<file path="src/rtl/meas_frame_packer_pkg.sv">
// Shared types and constants for the measurement frame packer.
package meas_frame_packer_pkg;

    // Serializer state: idle or walking through the bytes of a frame
    typedef enum logic {
        ST_IDLE = 1'b0,
        ST_SEND = 1'b1
    } state_t;

    localparam int FRAME_LEN = 12;
    localparam int CHK_IDX   = 11;
    localparam int IDX_W     = $clog2(FRAME_LEN);

    localparam logic [7:0] DEF_HDR0 = 8'hA5;
    localparam logic [7:0] DEF_HDR1 = 8'h5A;

    // One captured measurement together with its precomputed checksum
    typedef struct packed {
        logic [31:0] fs;
        logic [31:0] fx;
        logic [7:0]  duty;
        logic [7:0]  chk;
    } sample_t;

    // Modulo-256 sum of the nine payload bytes (headers excluded)
    function automatic logic [7:0] calc_chk(input logic [31:0] fs,
                                            input logic [31:0] fx,
                                            input logic [7:0]  duty);
        logic [7:0] s;
        s = duty;
        for (int i = 0; i < 4; i++) begin
            s = s + fs[8*i +: 8] + fx[8*i +: 8];
        end
        return s;
    endfunction

endpackage

</file>
<file path="src/rtl/meas_frame_packer_if.sv">
// Sample input and byte-stream output bundle of the frame packer.
// master = packer side, slave = producer/transmitter side.
interface meas_frame_packer_if;
    logic        meas_valid;
    logic [31:0] fs_cnt;
    logic [31:0] fx_cnt;
    logic [7:0]  duty;
    logic [7:0]  tx_data;
    logic        tx_valid;
    logic        tx_ready;
    logic        busy;
    logic        frame_done;
    logic [7:0]  overrun_cnt;

    modport master (
        input  meas_valid, fs_cnt, fx_cnt, duty, tx_ready,
        output tx_data, tx_valid, busy, frame_done, overrun_cnt
    );

    modport slave (
        output meas_valid, fs_cnt, fx_cnt, duty, tx_ready,
        input  tx_data, tx_valid, busy, frame_done, overrun_cnt
    );
endinterface

</file>
<file path="src/rtl/meas_frame_buf.sv">
// Active/pending sample storage with overwrite tracking. The active
// register only changes between frames, so the serializer can read it
// directly while a frame is in flight.
module meas_frame_buf
    import meas_frame_packer_pkg::*;
(
    input  logic        sys_clk,
    input  logic        sys_rst_n,
    input  logic        meas_valid,
    input  logic [31:0] fs_cnt,
    input  logic [31:0] fx_cnt,
    input  logic [7:0]  duty,
    input  logic        in_send,      // serializer is walking a frame
    input  logic        frame_end,    // last byte transfers this cycle
    output sample_t     active,
    output logic        pending_full,
    output logic [7:0]  overrun_cnt,
    output logic        start_frame   // a fresh frame begins next cycle
);

    sample_t    active_q, active_d;
    sample_t    pend_q, pend_d;
    logic       pend_full_q, pend_full_d;
    logic [7:0] overrun_q, overrun_d;
    sample_t    new_s;
    logic [7:0] overrun_inc;

    // Incoming sample with its checksum formed at capture time
    always_comb begin
        new_s.fs   = fs_cnt;
        new_s.fx   = fx_cnt;
        new_s.duty = duty;
        new_s.chk  = calc_chk(fs_cnt, fx_cnt, duty);
    end

    assign overrun_inc = (overrun_q == 8'hFF) ? overrun_q : overrun_q + 8'd1;

    // Route samples to active/pending and count overwrites of a full pending slot
    always_comb begin
        active_d    = active_q;
        pend_d      = pend_q;
        pend_full_d = pend_full_q;
        overrun_d   = overrun_q;
        if (!in_send) begin
            if (meas_valid) begin
                active_d = new_s;
            end
        end else if (frame_end) begin
            if (pend_full_q) begin
                active_d = pend_q;
                if (meas_valid) begin
                    pend_d      = new_s;
                    pend_full_d = 1'b1;
                    overrun_d   = overrun_inc;
                end else begin
                    pend_full_d = 1'b0;
                end
            end else if (meas_valid) begin
                active_d = new_s;
            end
        end else if (meas_valid) begin
            pend_d      = new_s;
            pend_full_d = 1'b1;
            if (pend_full_q) begin
                overrun_d = overrun_inc;
            end
        end
    end

    // Storage registers, cleared by the asynchronous reset
    always_ff @(posedge sys_clk or negedge sys_rst_n) begin
        if (!sys_rst_n) begin
            active_q    <= '0;
            pend_q      <= '0;
            pend_full_q <= 1'b0;
            overrun_q   <= 8'h00;
        end else begin
            active_q    <= active_d;
            pend_q      <= pend_d;
            pend_full_q <= pend_full_d;
            overrun_q   <= overrun_d;
        end
    end

    assign active       = active_q;
    assign pending_full = pend_full_q;
    assign overrun_cnt  = overrun_q;
    assign start_frame  = (!in_send && meas_valid) ||
                          (frame_end && (pend_full_q || meas_valid));

endmodule

</file>
<file path="src/rtl/meas_frame_packer.sv">
// Packs each measurement sample into a 12-byte frame and streams it
// out over a valid/ready byte interface toward a UART transmitter.
module meas_frame_packer
    import meas_frame_packer_pkg::*;
#(
    parameter logic [7:0] HDR0 = DEF_HDR0,
    parameter logic [7:0] HDR1 = DEF_HDR1
) (
    input  logic                   sys_clk,
    input  logic                   sys_rst_n,
    meas_frame_packer_if.master    bus
);

    localparam logic [IDX_W-1:0] LAST_IDX = IDX_W'(CHK_IDX);

    state_t           state_q, state_d;
    logic [IDX_W-1:0] idx_q, idx_d;
    logic [7:0]       tx_data_q, tx_data_d;
    logic             tx_valid_q, tx_valid_d;

    sample_t          active;
    logic             pending_full;
    logic             start_frame;
    logic             xfer;
    logic             last_xfer;

    assign xfer      = tx_valid_q && bus.tx_ready;
    assign last_xfer = xfer && (idx_q == LAST_IDX);

    meas_frame_buf u_buf (
        .sys_clk      (sys_clk),
        .sys_rst_n    (sys_rst_n),
        .meas_valid   (bus.meas_valid),
        .fs_cnt       (bus.fs_cnt),
        .fx_cnt       (bus.fx_cnt),
        .duty         (bus.duty),
        .in_send      (state_q == ST_SEND),
        .frame_end    (last_xfer),
        .active       (active),
        .pending_full (pending_full),
        .overrun_cnt  (bus.overrun_cnt),
        .start_frame  (start_frame)
    );

    // Byte at a given frame position; counts go out most-significant first
    function automatic logic [7:0] frame_byte(input logic [IDX_W-1:0] idx,
                                              input sample_t s);
        logic [7:0] b;
        case (idx)
            4'd0:    b = HDR0;
            4'd1:    b = HDR1;
            4'd2:    b = s.fs[31:24];
            4'd3:    b = s.fs[23:16];
            4'd4:    b = s.fs[15:8];
            4'd5:    b = s.fs[7:0];
            4'd6:    b = s.fx[31:24];
            4'd7:    b = s.fx[23:16];
            4'd8:    b = s.fx[15:8];
            4'd9:    b = s.fx[7:0];
            4'd10:   b = s.duty;
            4'd11:   b = s.chk;
            default: b = 8'h00;
        endcase
        return b;
    endfunction

    // Next-state and next-output logic of the serializer
    always_comb begin
        state_d    = state_q;
        idx_d      = idx_q;
        tx_data_d  = tx_data_q;
        tx_valid_d = tx_valid_q;
        case (state_q)
            ST_IDLE: begin
                if (start_frame) begin
                    state_d    = ST_SEND;
                    idx_d      = '0;
                    tx_valid_d = 1'b1;
                    tx_data_d  = HDR0;
                end
            end
            ST_SEND: begin
                if (xfer) begin
                    if (idx_q == LAST_IDX) begin
                        idx_d = '0;
                        if (start_frame) begin
                            tx_data_d = HDR0;
                        end else begin
                            state_d    = ST_IDLE;
                            tx_valid_d = 1'b0;
                            tx_data_d  = 8'h00;
                        end
                    end else begin
                        idx_d     = idx_q + 1'b1;
                        tx_data_d = frame_byte(idx_q + 1'b1, active);
                    end
                end
            end
            default: begin
                state_d    = ST_IDLE;
                idx_d      = '0;
                tx_valid_d = 1'b0;
                tx_data_d  = 8'h00;
            end
        endcase
    end

    // Serializer state and registered stream outputs
    always_ff @(posedge sys_clk or negedge sys_rst_n) begin
        if (!sys_rst_n) begin
            state_q    <= ST_IDLE;
            idx_q      <= '0;
            tx_data_q  <= 8'h00;
            tx_valid_q <= 1'b0;
        end else begin
            state_q    <= state_d;
            idx_q      <= idx_d;
            tx_data_q  <= tx_data_d;
            tx_valid_q <= tx_valid_d;
        end
    end

    assign bus.tx_data    = tx_data_q;
    assign bus.tx_valid   = tx_valid_q;
    assign bus.frame_done = last_xfer;
    assign bus.busy       = (state_q == ST_SEND) || pending_full;

endmodule

</file>
<file path="src/flat_wrapper.sv">
// flat-port wrapper written by rule: the top's interface ports become plain ports
module meas_frame_packer_flat import meas_frame_packer_pkg::*;
#(
    parameter logic [7:0] HDR0 = DEF_HDR0,
    parameter logic [7:0] HDR1 = DEF_HDR1
)
  (sys_clk, sys_rst_n, bus_meas_valid, bus_fs_cnt, bus_fx_cnt, bus_duty, bus_tx_ready, bus_tx_data, bus_tx_valid, bus_busy, bus_frame_done, bus_overrun_cnt);
  meas_frame_packer_if bus_i ();
  input  logic sys_clk;
  input  logic sys_rst_n;
  input wire logic [$bits(bus_i.meas_valid)-1:0] bus_meas_valid;
  input wire logic [$bits(bus_i.fs_cnt)-1:0] bus_fs_cnt;
  input wire logic [$bits(bus_i.fx_cnt)-1:0] bus_fx_cnt;
  input wire logic [$bits(bus_i.duty)-1:0] bus_duty;
  input wire logic [$bits(bus_i.tx_ready)-1:0] bus_tx_ready;
  output wire logic [$bits(bus_i.tx_data)-1:0] bus_tx_data;
  output wire logic [$bits(bus_i.tx_valid)-1:0] bus_tx_valid;
  output wire logic [$bits(bus_i.busy)-1:0] bus_busy;
  output wire logic [$bits(bus_i.frame_done)-1:0] bus_frame_done;
  output wire logic [$bits(bus_i.overrun_cnt)-1:0] bus_overrun_cnt;
  assign bus_i.meas_valid = bus_meas_valid;
  assign bus_i.fs_cnt = bus_fs_cnt;
  assign bus_i.fx_cnt = bus_fx_cnt;
  assign bus_i.duty = bus_duty;
  assign bus_i.tx_ready = bus_tx_ready;
  assign bus_tx_data = bus_i.tx_data;
  assign bus_tx_valid = bus_i.tx_valid;
  assign bus_busy = bus_i.busy;
  assign bus_frame_done = bus_i.frame_done;
  assign bus_overrun_cnt = bus_i.overrun_cnt;
  meas_frame_packer #(.HDR0(HDR0), .HDR1(HDR1)) u_core (.sys_clk(sys_clk), .sys_rst_n(sys_rst_n), .bus(bus_i));
endmodule
</file>
<file path="config.mk">
export PLATFORM = ihp-sg13g2
export DESIGN_NAME = meas_frame_packer_flat
export DESIGN_NICKNAME = d
export VERILOG_FILES = /design/src/rtl/meas_frame_packer_pkg.sv /design/src/rtl/meas_frame_packer_if.sv /design/src/rtl/meas_frame_buf.sv /design/src/rtl/meas_frame_packer.sv /design/src/flat_wrapper.sv
export SDC_FILE = /design/constraint.sdc
export NUM_CORES = 1
export LEC_CHECK = 0
export BUFFER_PORTS_ARGS = -buffer_cell sg13g2_buf_2
export CAP_MARGIN = 40
export CELL_PAD_IN_SITES_DETAIL_PLACEMENT = 1
export CELL_PAD_IN_SITES_GLOBAL_PLACEMENT = 1
export CORE_MARGIN = 20
export CORE_UTILIZATION = 48
export CTS_CLUSTER_SIZE = 4
export DETAILED_ROUTE_END_ITERATION = 12
export GPL_TIMING_DRIVEN = 0
export PLACE_DENSITY_LB_ADDON = 0.25
export SLEW_MARGIN = 20
export SYNTH_ARGS = -nofsm -noshare
export SYNTH_HDL_FRONTEND = slang
export SYNTH_SLANG_ARGS = --single-unit
</file>
<file path="constraint.sdc">
create_clock -name sys_clk -period 5.8 [get_ports sys_clk]
set_input_delay 0.29 -clock sys_clk [delete_from_list [all_inputs] [get_ports sys_clk]]
set_output_delay 0.29 -clock sys_clk [all_outputs]
set_load 0.005 [all_outputs]
</file>
==> metrics.yaml, run 1 <==
outcome:
  status: "finished with violations"
  violations: "max-fanout violations"
finish:
  syn_to_final_growth_pct: 15.8
  fillers: 2458
  final_common_cell: "dfrbpq_1"
  mostFrequentLayoutCells: "dfrbpq_1, buf_1, o21ai_1, nand2_1, a22oi_1"
  final_nets: 1419
  diodes: 0
  drive_gt1_frac: 0.113
  final_util: 0.573
global_route:
  grt_pass1_vias: 9890
  grt_max_degree: 17
  grt_overflow: 0
  grt_pass1_wl_mm: 76.2
  grt_util_all_layers: 0.118
  antenna_found_initial: 0
timing:
  hold_viol_final: 0
  finalMaxSlewViolations: 0
  final-setup-viol-count: 0
  hold-worst-slack_ps: 137
  rsz0062_at_grt: "no"
  relSlewSlack: 0.830
  setup_ws_ps: 3020
  max_freq_ghz: 0.359
  fin_crit_ps: 2780
  fin_crit_sh: 0.480
  tightest_slew_ps: 427
  drv_fanout: 1
  clock_skew_ps: 10.2
  setup-tns-final_ps: 0
floorplan:
  start_util: 0.495
  die_x_um: 238
  row_count: 51
  die_h_um: 238
  taps: 0
  io_pins: 95
  fp.coreArea_um2: 38100
  die_area_um2: 56800
power_and_ir_drop:
  power.total_mw: 5.01
  p_sw_mw: 1.39
  ir_drop_v: 0.00458
  power_frac_comb: 0.261
  switching_share: 0.277
  seq_power_share: 0.493
  clkPwrFrac: 0.246
  power_density_nw_per_um2: 229
  internal_power_mw: 3.62
  p_leak_nw: 1030
logic_synthesis:
  ys_warn_count: 1
  syn_inst: 1117
  synth-simple-area-share: 0.129
  ys_seq_area_frac: 0.475
  synth_cell_type_count: 32
  synth_compound_area_frac: 0.180
  synth_xor_area_frac: 0.0869
  syn-cell-area_um2: 18900
  yosys.area.top_type: "dfrbpq_1"
  synth.top_cell.area_share: 0.475
  syn-mean-instance-area_um2: 16.9
  synth_area_leaders: "dfrbpq_1, mux2_1, xnor2_1"
  synth_nets: 1193
  synthMuxAreaShare: 0.0885
  synth_seq_cells: 183
  synth_comb_area_leader: "compound AO/OA/AOI/OAI gates"
flow_run:
  drv_cap: 0
min_path:
  hp-class: "input pin to flip-flop"
  min_from: "bus_duty[2]"
drt:
  vias_per_cell: 7.05
  num_vias: 9522
  drc: 0
  ant_nets: 0
  wirelength_mm: 51.5
  first_pass_iters: 4
  avgRoutedWirePerCell_um: 38.1
  drtIter0Drc: 580
setup_path:
  critical_path.startpoint: "u_core.idx_q[0]"
  reg2reg_from: "u_core.idx_q[0]"
  critPathArrivalTime_ps: 3030
  end_kind: "flip-flop"
  start_kind: "flip-flop"
  crit_fanout: 8
  crit_type: "flip-flop to flip-flop"
  cp.required_ps: 6050
clocking:
  htreeDepth: 5
  cts_hold_buf: 0
  cts_buffers: 49
  postCtsSetupBuffers: 0
  clk_pin_slew_ps: 30
  ctsLongestPathBuffers: 3
  post_cts_resized: 0
  cts_sinks: 183
  cts_tree: "done"
  insertion_delay_ps: 380
  root_buffer: "buf_8"
place:
  port_buffers: 88
  hpwl_mm: 41.4
  preCtsSetupSlack_ps: 2950
  gp_congestion: 0.517
==> layer usage <==
| metal | routed length [um] | up-vias | GRT usage | share of wire |
|---|---|---|---|---|
| Metal4 | 2870 | 6 | 0.00692 | 0.056 |
| Metal5 | 7 | - | 0 | 0.00014 |
| Metal3 | 22200 | 308 | 0.181 | 0.43 |
| Metal2 | 26400 | 4621 | 0.299 | 0.51 |
| Metal1 | - | 4587 | - | - |
==> path summary, 6_finish.rpt <==
check	cells past startpoint	endpoint	slack, ps
worst max-delay path	13	u_core.u_buf.pend_q[4]	3020
worst min-delay path	2	u_core.u_buf.pend_q[10]	140
worst max register to register	13	u_core.u_buf.pend_q[4]	3020
worst min register to register	2	u_core.bus.tx_data[4]	290
max in group asynchronous	6	u_core.u_buf.active[12]	4440
min in group asynchronous	3	u_core.u_buf.pend_q[55]	470
==> metrics by stage <==
stage | cell area [um2] | instances
6_report | 21900 | 1350
5_1_grt | 21900 | 1350
4_1_cts | 21900 | 1350
3_5_place_dp | 20300 | 1292
3_3_place_gp | 19700 | 1205
2_1_floorplan | 18900 | 1117
==> power groups by stage <==
stage	sequential, mW	clock, mW	combinational (mW)
3_5_place_dp	2.48	0	1.28
5_1_grt	2.50	1.29	1.44
2_1_floorplan	2.37	0	0.870
6_report	2.47	1.23	1.31
4_1_cts	2.47	1.23	1.30
3_3_place_gp	2.48	0	1.21
==> synth_stat cells (all sizes together) <==
| cell | number |
|---|---|
| a22oi | 115 |
| nand2b | 11 |
| xnor2 | 95 |
| mux2 | 92 |
| nor2b | 9 |
| and2 | 15 |
| nand4 | 7 |
| and4 | 7 |
| nand3b | 2 |
| a21oi | 49 |
| inv | 23 |
| or3 | 5 |
| nor3 | 8 |
| o21ai | 136 |
| nor2 | 55 |
| dfrbpq | 183 |
| a21o | 23 |
| xor2 | 18 |
| nor4 | 6 |
| and3 | 4 |
| buf | 81 |
| nand3 | 30 |
| nand2 | 124 |
| a221oi | 12 |
| or2 | 7 |
==> final cells by class <==
class | instances | area, um2 | area share
inverters | 23 | 125 | 0.00573
plain buffers | 81 | 639 | 0.0292
repair buffers | 175 | 1430 | 0.0654
clock buffers | 49 | 1500 | 0.0688
flip-flops and latches | 183 | 8960 | 0.410
multi-input cells | 830 | 9150 | 0.419
clock inverters | 9 | 49.0 | 0.00224
==> cell families after synthesis <==
kind of cell	after synthesis
compound gates	335
xor+xnor	113
buf+inv	104
flops	183
mux	92
simple gates	290
==> state kept, by name, indices dropped and copies added, names as in the netlist <==
name and count:
u_core.u_buf.active 80, u_core.state_q 1, u_core.idx_q 4, u_core.u_buf.pending_full 1
u_core.bus.tx_valid 1, u_core.bus.tx_data 8, u_core.u_buf.pend_q 80, u_core.u_buf.overrun_cnt 8
==> worst max-delay path: stages (launching register included) <==
cell	delay (ps)
dfrbpq_1	170
buf_1	150
inv_1	100
buf_1	160
nor2_1	290
and4_1	220
buf_1	120
nor2_1	60
buf_1	170
o21ai_1	130
buf_1	290
buf_1	250
buf_1	320
mux2_1	230
Power figures use the tool's default switching activity.
==> run 2: changes to the inputs <==
==> constraint.sdc (replaced) <==
create_clock -name sys_clk -period 2.9 [get_ports sys_clk]
set_input_delay 0.145 -clock sys_clk [delete_from_list [all_inputs] [get_ports sys_clk]]
set_output_delay 0.145 -clock sys_clk [all_outputs]
set_load 0.005 [all_outputs]
==> run 2 against run 1 <==
Net effect: the flow still finishes with violations (max-fanout violations); first-iteration DRC count grew 8.1%; flip-flop and latch count unchanged; cell count increased by 3.4%.
==> metrics.yaml, run 2 (same netlist as run 1, synthesis figures left out) <==
flow_run:
  drv_cap: 0  # unchanged
power_and_ir_drop:
  p_sw_mw: 2.88  # +110%
  p_leak_nw: 988  # -3.9%
  seq_power_share: 0.488  # -0.005
  switching_share: 0.283  # +0.00615
  clkPwrFrac: 0.245  # about the same
  power_density_nw_per_um2: 449  # +96%
  internal_power_mw: 7.28  # +100%
  power_frac_comb: 0.268  # +0.007
  ir_drop_v: 0.00685  # +50%
finish:
  final_util: 0.593  # +0.0191
  final_nets: 1465  # +3.2%
  syn_to_final_growth_pct: 19.7
  drive_gt1_frac: 0.112  # -0.00159
  mostFrequentLayoutCells: "dfrbpq_1, buf_1, o21ai_1, nand2_1, a22oi_1"
  diodes: 0  # unchanged
  final_common_cell: "dfrbpq_1"
clocking:
  htreeDepth: 5  # unchanged
  cts_buffers: 49  # unchanged
  cts_sinks: 183  # unchanged
  clk_pin_slew_ps: 30  # about the same
  cts_tree: "done"
  insertion_delay_ps: 380  # about the same
  root_buffer: "buf_8"
  ctsLongestPathBuffers: 3  # unchanged
timing:
  max_freq_ghz: 0.363
  clock_skew_ps: 9.44  # -0.730 ps
  hold-worst-slack_ps: 18.6  # -119 ps
  drv_fanout: 1  # unchanged
  rsz0062_at_grt: "no"
  hold_viol_final: 0  # unchanged
  finalMaxSlewViolations: 0  # unchanged
  fin_crit_sh: 0.949
  final-setup-viol-count: 0  # unchanged
  setup-tns-final_ps: 0  # unchanged
  fin_crit_ps: 2750
  relSlewSlack: 0.852  # +0.0226
  tightest_slew_ps: 370  # -56.6 ps
setup_path:
  reg2reg_from: "u_core.idx_q[0]"
  critPathArrivalTime_ps: 3010  # -20 ps
  crit_fanout: 5  # -3
  end_kind: "flip-flop"
  critical_path.startpoint: "bus_fx_cnt[2]"
  crit_chain: "dlygate4sd3_1, buf_2, xnor2_1, xnor2_1, buf_2, xnor2_1, xor2_1, nor4_1, nor4_2, a21o_2, a21oi_2, a221oi_1, a221oi_1, nor3_2, xor2_1, a21o_1"
  cpMostUsedCell: "xnor2_1"
  start_kind: "input pin"
  cp.required_ps: 3150  # -2900 ps
  crit_type: "input pin to flip-flop"
  cp_slowest_stage_delay_ps: 360  # +40 ps
  crit_slowest_cell: "dlygate4sd3_1"
drt:
  num_vias: 9965  # +4.7%
  vias_per_cell: 7.14  # +1.2%
  first_pass_iters: 4  # unchanged
  drtIter0Drc: 627  # +8.1%
  drc: 0  # unchanged
  avgRoutedWirePerCell_um: 39.4  # +3.2%
  ant_nets: 0  # unchanged
  wirelength_mm: 55.0  # +6.7%
floorplan:
  fp.coreArea_um2: 38100  # unchanged
  start_util: 0.495  # unchanged
  io_pins: 95  # unchanged
  row_count: 51  # unchanged
  die_h_um: 238  # unchanged
  die_area_um2: 56800  # unchanged
  taps: 0  # unchanged
  die_x_um: 238  # unchanged
outcome:
  violations: "max-fanout violations"
  status: "finished with violations"
global_route:
  grt_util_all_layers: 0.125  # +0.00636
  top_usage_layer: "Metal2"
  grt_max_degree: 17  # unchanged
  antenna_found_initial: 0  # unchanged
  grtUsagemetal3: 0.188  # +0.00653
  grt_overflow: 0  # unchanged
  global_route.usage.metal4: 0.0122  # +0.00532
  grt_pass1_vias: 10177  # +2.9%
  grt_pass1_wl_mm: 80.2  # +5.2%
  grt_use_metal2: 0.314  # +0.0152
place:
  gp_congestion: 0.517  # unchanged
  port_buffers: 88  # unchanged
  hpwl_mm: 41.4  # unchanged
min_path:
  min_from: "bus_fs_cnt[2]"
  hp-class: "input pin to flip-flop"
[run 2: cell types whose count changed in the layout (fill, tap and decap cells not counted)]
cell,change
dlygate4sd3_1,+43
buf_2,+3
[run 2: metrics by stage]
stage	worst slack [ps]	instance area, um2	std cells	total power [mW]
after floorplan	786	18900	1117	6.48
after global placement	224	19700	1205	7.38
after detailed placement	131	20300	1292	7.53
after CTS	87.2	22400	1383	10.0
after global routing	10.7	22600	1396	10.5
final	147	22600	1396	10.2
[run 2: cell type report]
class	instances	area (um2)
timing repair buffer	221	2160
inverter	23	125
clock inverter	9	49.0
sequential	183	8960
fill	2437	15500
buffer	81	640
clock buffer	49	1500
multi-input combinational	830	9150
[run 2: layer usage]
| layer | vias up | wire length [um] |
|---|---|---|
| Metal1 | 4689 | - |
| Metal2 | 4887 | 27900 |
| Metal3 | 386 | 23200 |
| Metal4 | 3 | 3770 |
| Metal5 | - | 48 |
[run 2: worst paths after layout]
kind	cells after the start	slack, ps	end
min in group asynchronous	3	350	u_core.u_buf.active[65]
min reg2reg	2	290	u_core.bus.tx_data[4]
max in group asynchronous	6	1630	u_core.u_buf.active[12]
max	16	150	u_core.u_buf.active[7]
min	2	20	u_core.u_buf.pend_q[50]
max reg2reg	13	220	u_core.u_buf.pend_q[9]
[run 2: what timing repair did]
item	CTS	global route
hold buffers	33	10
hold endpoints to repair	36	10
endpoints found under the setup margin	0	50
gates resized for setup	0	2
setup buffers	0	3
[run 2: power by group through the flow]
stage	combinational, mW	sequential, mW	clock [mW]
floorplan	1.74	4.74	0
global route	2.95	5.00	2.59
finish	2.72	4.95	2.48
CTS	2.63	4.94	2.46
global placement	2.42	4.97	0
detailed placement	2.56	4.96	0
[run 2: critical path, delay by kind of cell]
kind            cells  cell delay, ps
simple gates        3             560
buf+inv             3             620
compound gates      5             820
xor+xnor            5             860
==> run 3: changes to the inputs <==
==> constraint.sdc (replaced) <==
create_clock -name sys_clk -period 2.9 [get_ports sys_clk]
set_input_delay 0.58 -clock sys_clk [delete_from_list [all_inputs] [get_ports sys_clk]]
set_output_delay 0.58 -clock sys_clk [all_outputs]
set_load 0.005 [all_outputs]
==> run 3 against run 2 <==
Net effect: utilization fell by 1.7 points; first-iteration DRC count down 8.3%; wire length down 6.0%; sequential share of layout area increased by 1.2 points; register-to-register slack improved by 20 ps; the run still ends with max-fanout violations unresolved; worst setup slack improved by 23 ps; sequential power about the same; largest cell class unchanged; flip-flop and latch count did not move; maximum frequency rose by 0.83%; clock skew is 0.54 ps higher; highest routed layer unchanged; total power decreased by 1.1%.
==> metrics.yaml, run 3 (same netlist as run 1, synthesis figures left out) <==
outcome:
  status: "finished with violations"
  violations: "max-fanout violations"
power_and_ir_drop:
  ir_drop_v: 0.00909  # +33%
  p_leak_nw: 1020  # +3.6%
  seq_power_share: 0.492  # +0.004
  power_frac_comb: 0.263  # -0.005
  switching_share: 0.278  # -0.00517
  clkPwrFrac: 0.245  # about the same
  p_sw_mw: 2.79  # -2.9%
  internal_power_mw: 7.25  # -0.36%
  power.total_mw: 10.0  # -1.1%
  power_density_nw_per_um2: 458  # +1.9%
setup_path:
  cp_slowest_stage_delay_ps: 250  # -110 ps
  critPathArrivalTime_ps: 2980  # -30 ps
  end_kind: "flip-flop"
  start_kind: "input pin"
  crit_type: "input pin to flip-flop"
  cp.required_ps: 3150  # about the same
  crit_slowest_cell: "a221oi_1"
  cpMostUsedCell: "a221oi_1"
  crit_chain: "buf_2, xnor2_1, xnor2_1, buf_2, o21ai_1, a22oi_1, nor3_1, o21ai_1, a221oi_1, a21oi_2, a221oi_1, a221oi_1, nor3_2, xor2_1, a21o_1"
  crit_fanout: 5  # unchanged
floorplan:
  taps: 0  # unchanged
  die_x_um: 238  # unchanged
  start_util: 0.495  # unchanged
  io_pins: 95  # unchanged
  row_count: 51  # unchanged
  fp.coreArea_um2: 38100  # unchanged
  die_h_um: 238  # unchanged
  die_area_um2: 56800  # unchanged
global_route:
  grt_pass1_wl_mm: 76.2  # -4.9%
  grt_pass1_vias: 9890  # -2.8%
  grt_util_all_layers: 0.118  # -0.00636
  grt_max_degree: 17  # unchanged
  antenna_found_initial: 0  # unchanged
  grt_overflow: 0  # unchanged
drt:
  drt-metal2-wl_mm: 26.5  # -5.0%
  wl_metal4_mm: 2.81  # -25%
  wirelength_mm: 51.7  # -6.0%
  dr_wl_metal3_mm: 22.3  # -3.9%
  ant_nets: 0  # unchanged
  drtIter0Drc: 575  # -8.3%
  num_vias: 9557  # -4.1%
  drc: 0  # unchanged
  vias_per_cell: 7.04  # -1.4%
  avgRoutedWirePerCell_um: 38.0  # -3.4%
  first_pass_iters: 4  # unchanged
finish:
  diodes: 0  # unchanged
  mostFrequentLayoutCells: "dfrbpq_1, buf_1, o21ai_1, nand2_1, a22oi_1"
  final_common_cell: "dfrbpq_1"
  finish.instance_area_um2: 21900  # -2.9%
  drive_gt1_frac: 0.115  # +0.00313
  final-instance-count-excl-fill: 1358  # -2.7%
  syn_to_final_growth_pct: 16.1
  final_nets: 1427  # -2.6%
flow_run:
  drv_cap: 0  # unchanged
clocking:
  cts_buffers: 49  # unchanged
  root_buffer: "buf_8"
  clk_pin_slew_ps: 30  # about the same
  cts_sinks: 183  # unchanged
  insertion_delay_ps: 380  # about the same
  htreeDepth: 5  # unchanged
  ctsLongestPathBuffers: 3  # unchanged
  cts_tree: "done"
place:
  dp.cells: 1292  # unchanged
  place_area_um2: 20300  # unchanged
  gp_congestion: 0.517  # unchanged
  hpwl_mm: 41.4  # unchanged
  port_buffers: 88  # unchanged
timing:
  relSlewSlack: 0.835  # -0.0168
  hold_viol_final: 0  # unchanged
  clock_skew_ps: 9.98  # +0.539 ps
  finalMaxSlewViolations: 0  # unchanged
  fin_crit_sh: 0.942  # -0.00784
  drv_fanout: 1  # unchanged
  hold-worst-slack_ps: 287  # +268 ps
  max_freq_ghz: 0.366  # +0.83%
  fin_crit_ps: 2730  # -22.7 ps
  tightest_slew_ps: 413  # +42.2 ps
  final-setup-viol-count: 0  # unchanged
min_path:
  hp-class: "flip-flop to flip-flop"
## run 3: area by class of cell
class | count | area, um2
buffer | 81 | 640
clock buffer | 49 | 1500
clock inverter | 9 | 49.0
fill | 2460 | 16200
inverter | 23 | 125
multi-input combinational | 830 | 9150
sequential | 183 | 8960
timing repair buffer | 183 | 1490
## run 3: per-layer routing
metal | global-route usage | vias to the layer above | part of all wire
Metal1 | - | 4605 | -
Metal2 | 0.299 | 4661 | 0.51
Metal3 | 0.181 | 289 | 0.43
Metal4 | 0.00692 | 2 | 0.054
Metal5 | 0 | - | 0.00025
## run 3: worst paths after layout
check	start	to	cells past startpoint	slack (ps)
min in group asynchronous	sys_rst_n	u_core.u_buf.pend_q[55]	3	760
hold / removal	u_core.bus.tx_data[4]	u_core.bus.tx_data[4]	2	290
hold reg to reg	u_core.bus.tx_data[4]	u_core.bus.tx_data[4]	2	290
setup reg to reg	u_core.idx_q[0]	u_core.u_buf.pend_q[4]	13	240
max in group asynchronous	sys_rst_n	u_core.u_buf.active[12]	6	1250
setup / recovery	bus_fx_cnt[9]	u_core.u_buf.active[7]	15	170
## run 3: power by group through the flow
| stage | registers [mW] | clock network, mW | logic (mW) |
|---|---|---|---|
| after floorplan | 4.74 | 0 | 1.74 |
| after global placement | 4.97 | 0 | 2.42 |
| after detailed placement | 4.96 | 0 | 2.56 |
| after CTS | 4.94 | 2.46 | 2.60 |
| after global routing | 4.99 | 2.58 | 2.90 |
| final | 4.94 | 2.47 | 2.64 |
## run 3: worst max-delay path: cells and delay by family
family                 cells  cell delay [ps]
AO/OA/AOI/OAI              8             1310
XOR/XNOR                   3              500
buffers and inverters      2              240
AND/OR/NAND/NOR            2              360
## run 3: timing repair
item,4_1_cts,5_1_grt
setup endpoints to repair,0,26
hold buffers,0,0
setup buffers,0,8
gates resized for setup,0,1
## run 3: through the flow
stage           util  setup TNS (ps)  setup WS, ps
2_1_floorplan      -               0           351
3_3_place_gp   0.516          -22200          -211
3_5_place_dp   0.533            -735          -240
4_1_cts        0.573               0          87.2
5_1_grt        0.575           -83.1         -43.1
6_report       0.575               0           169
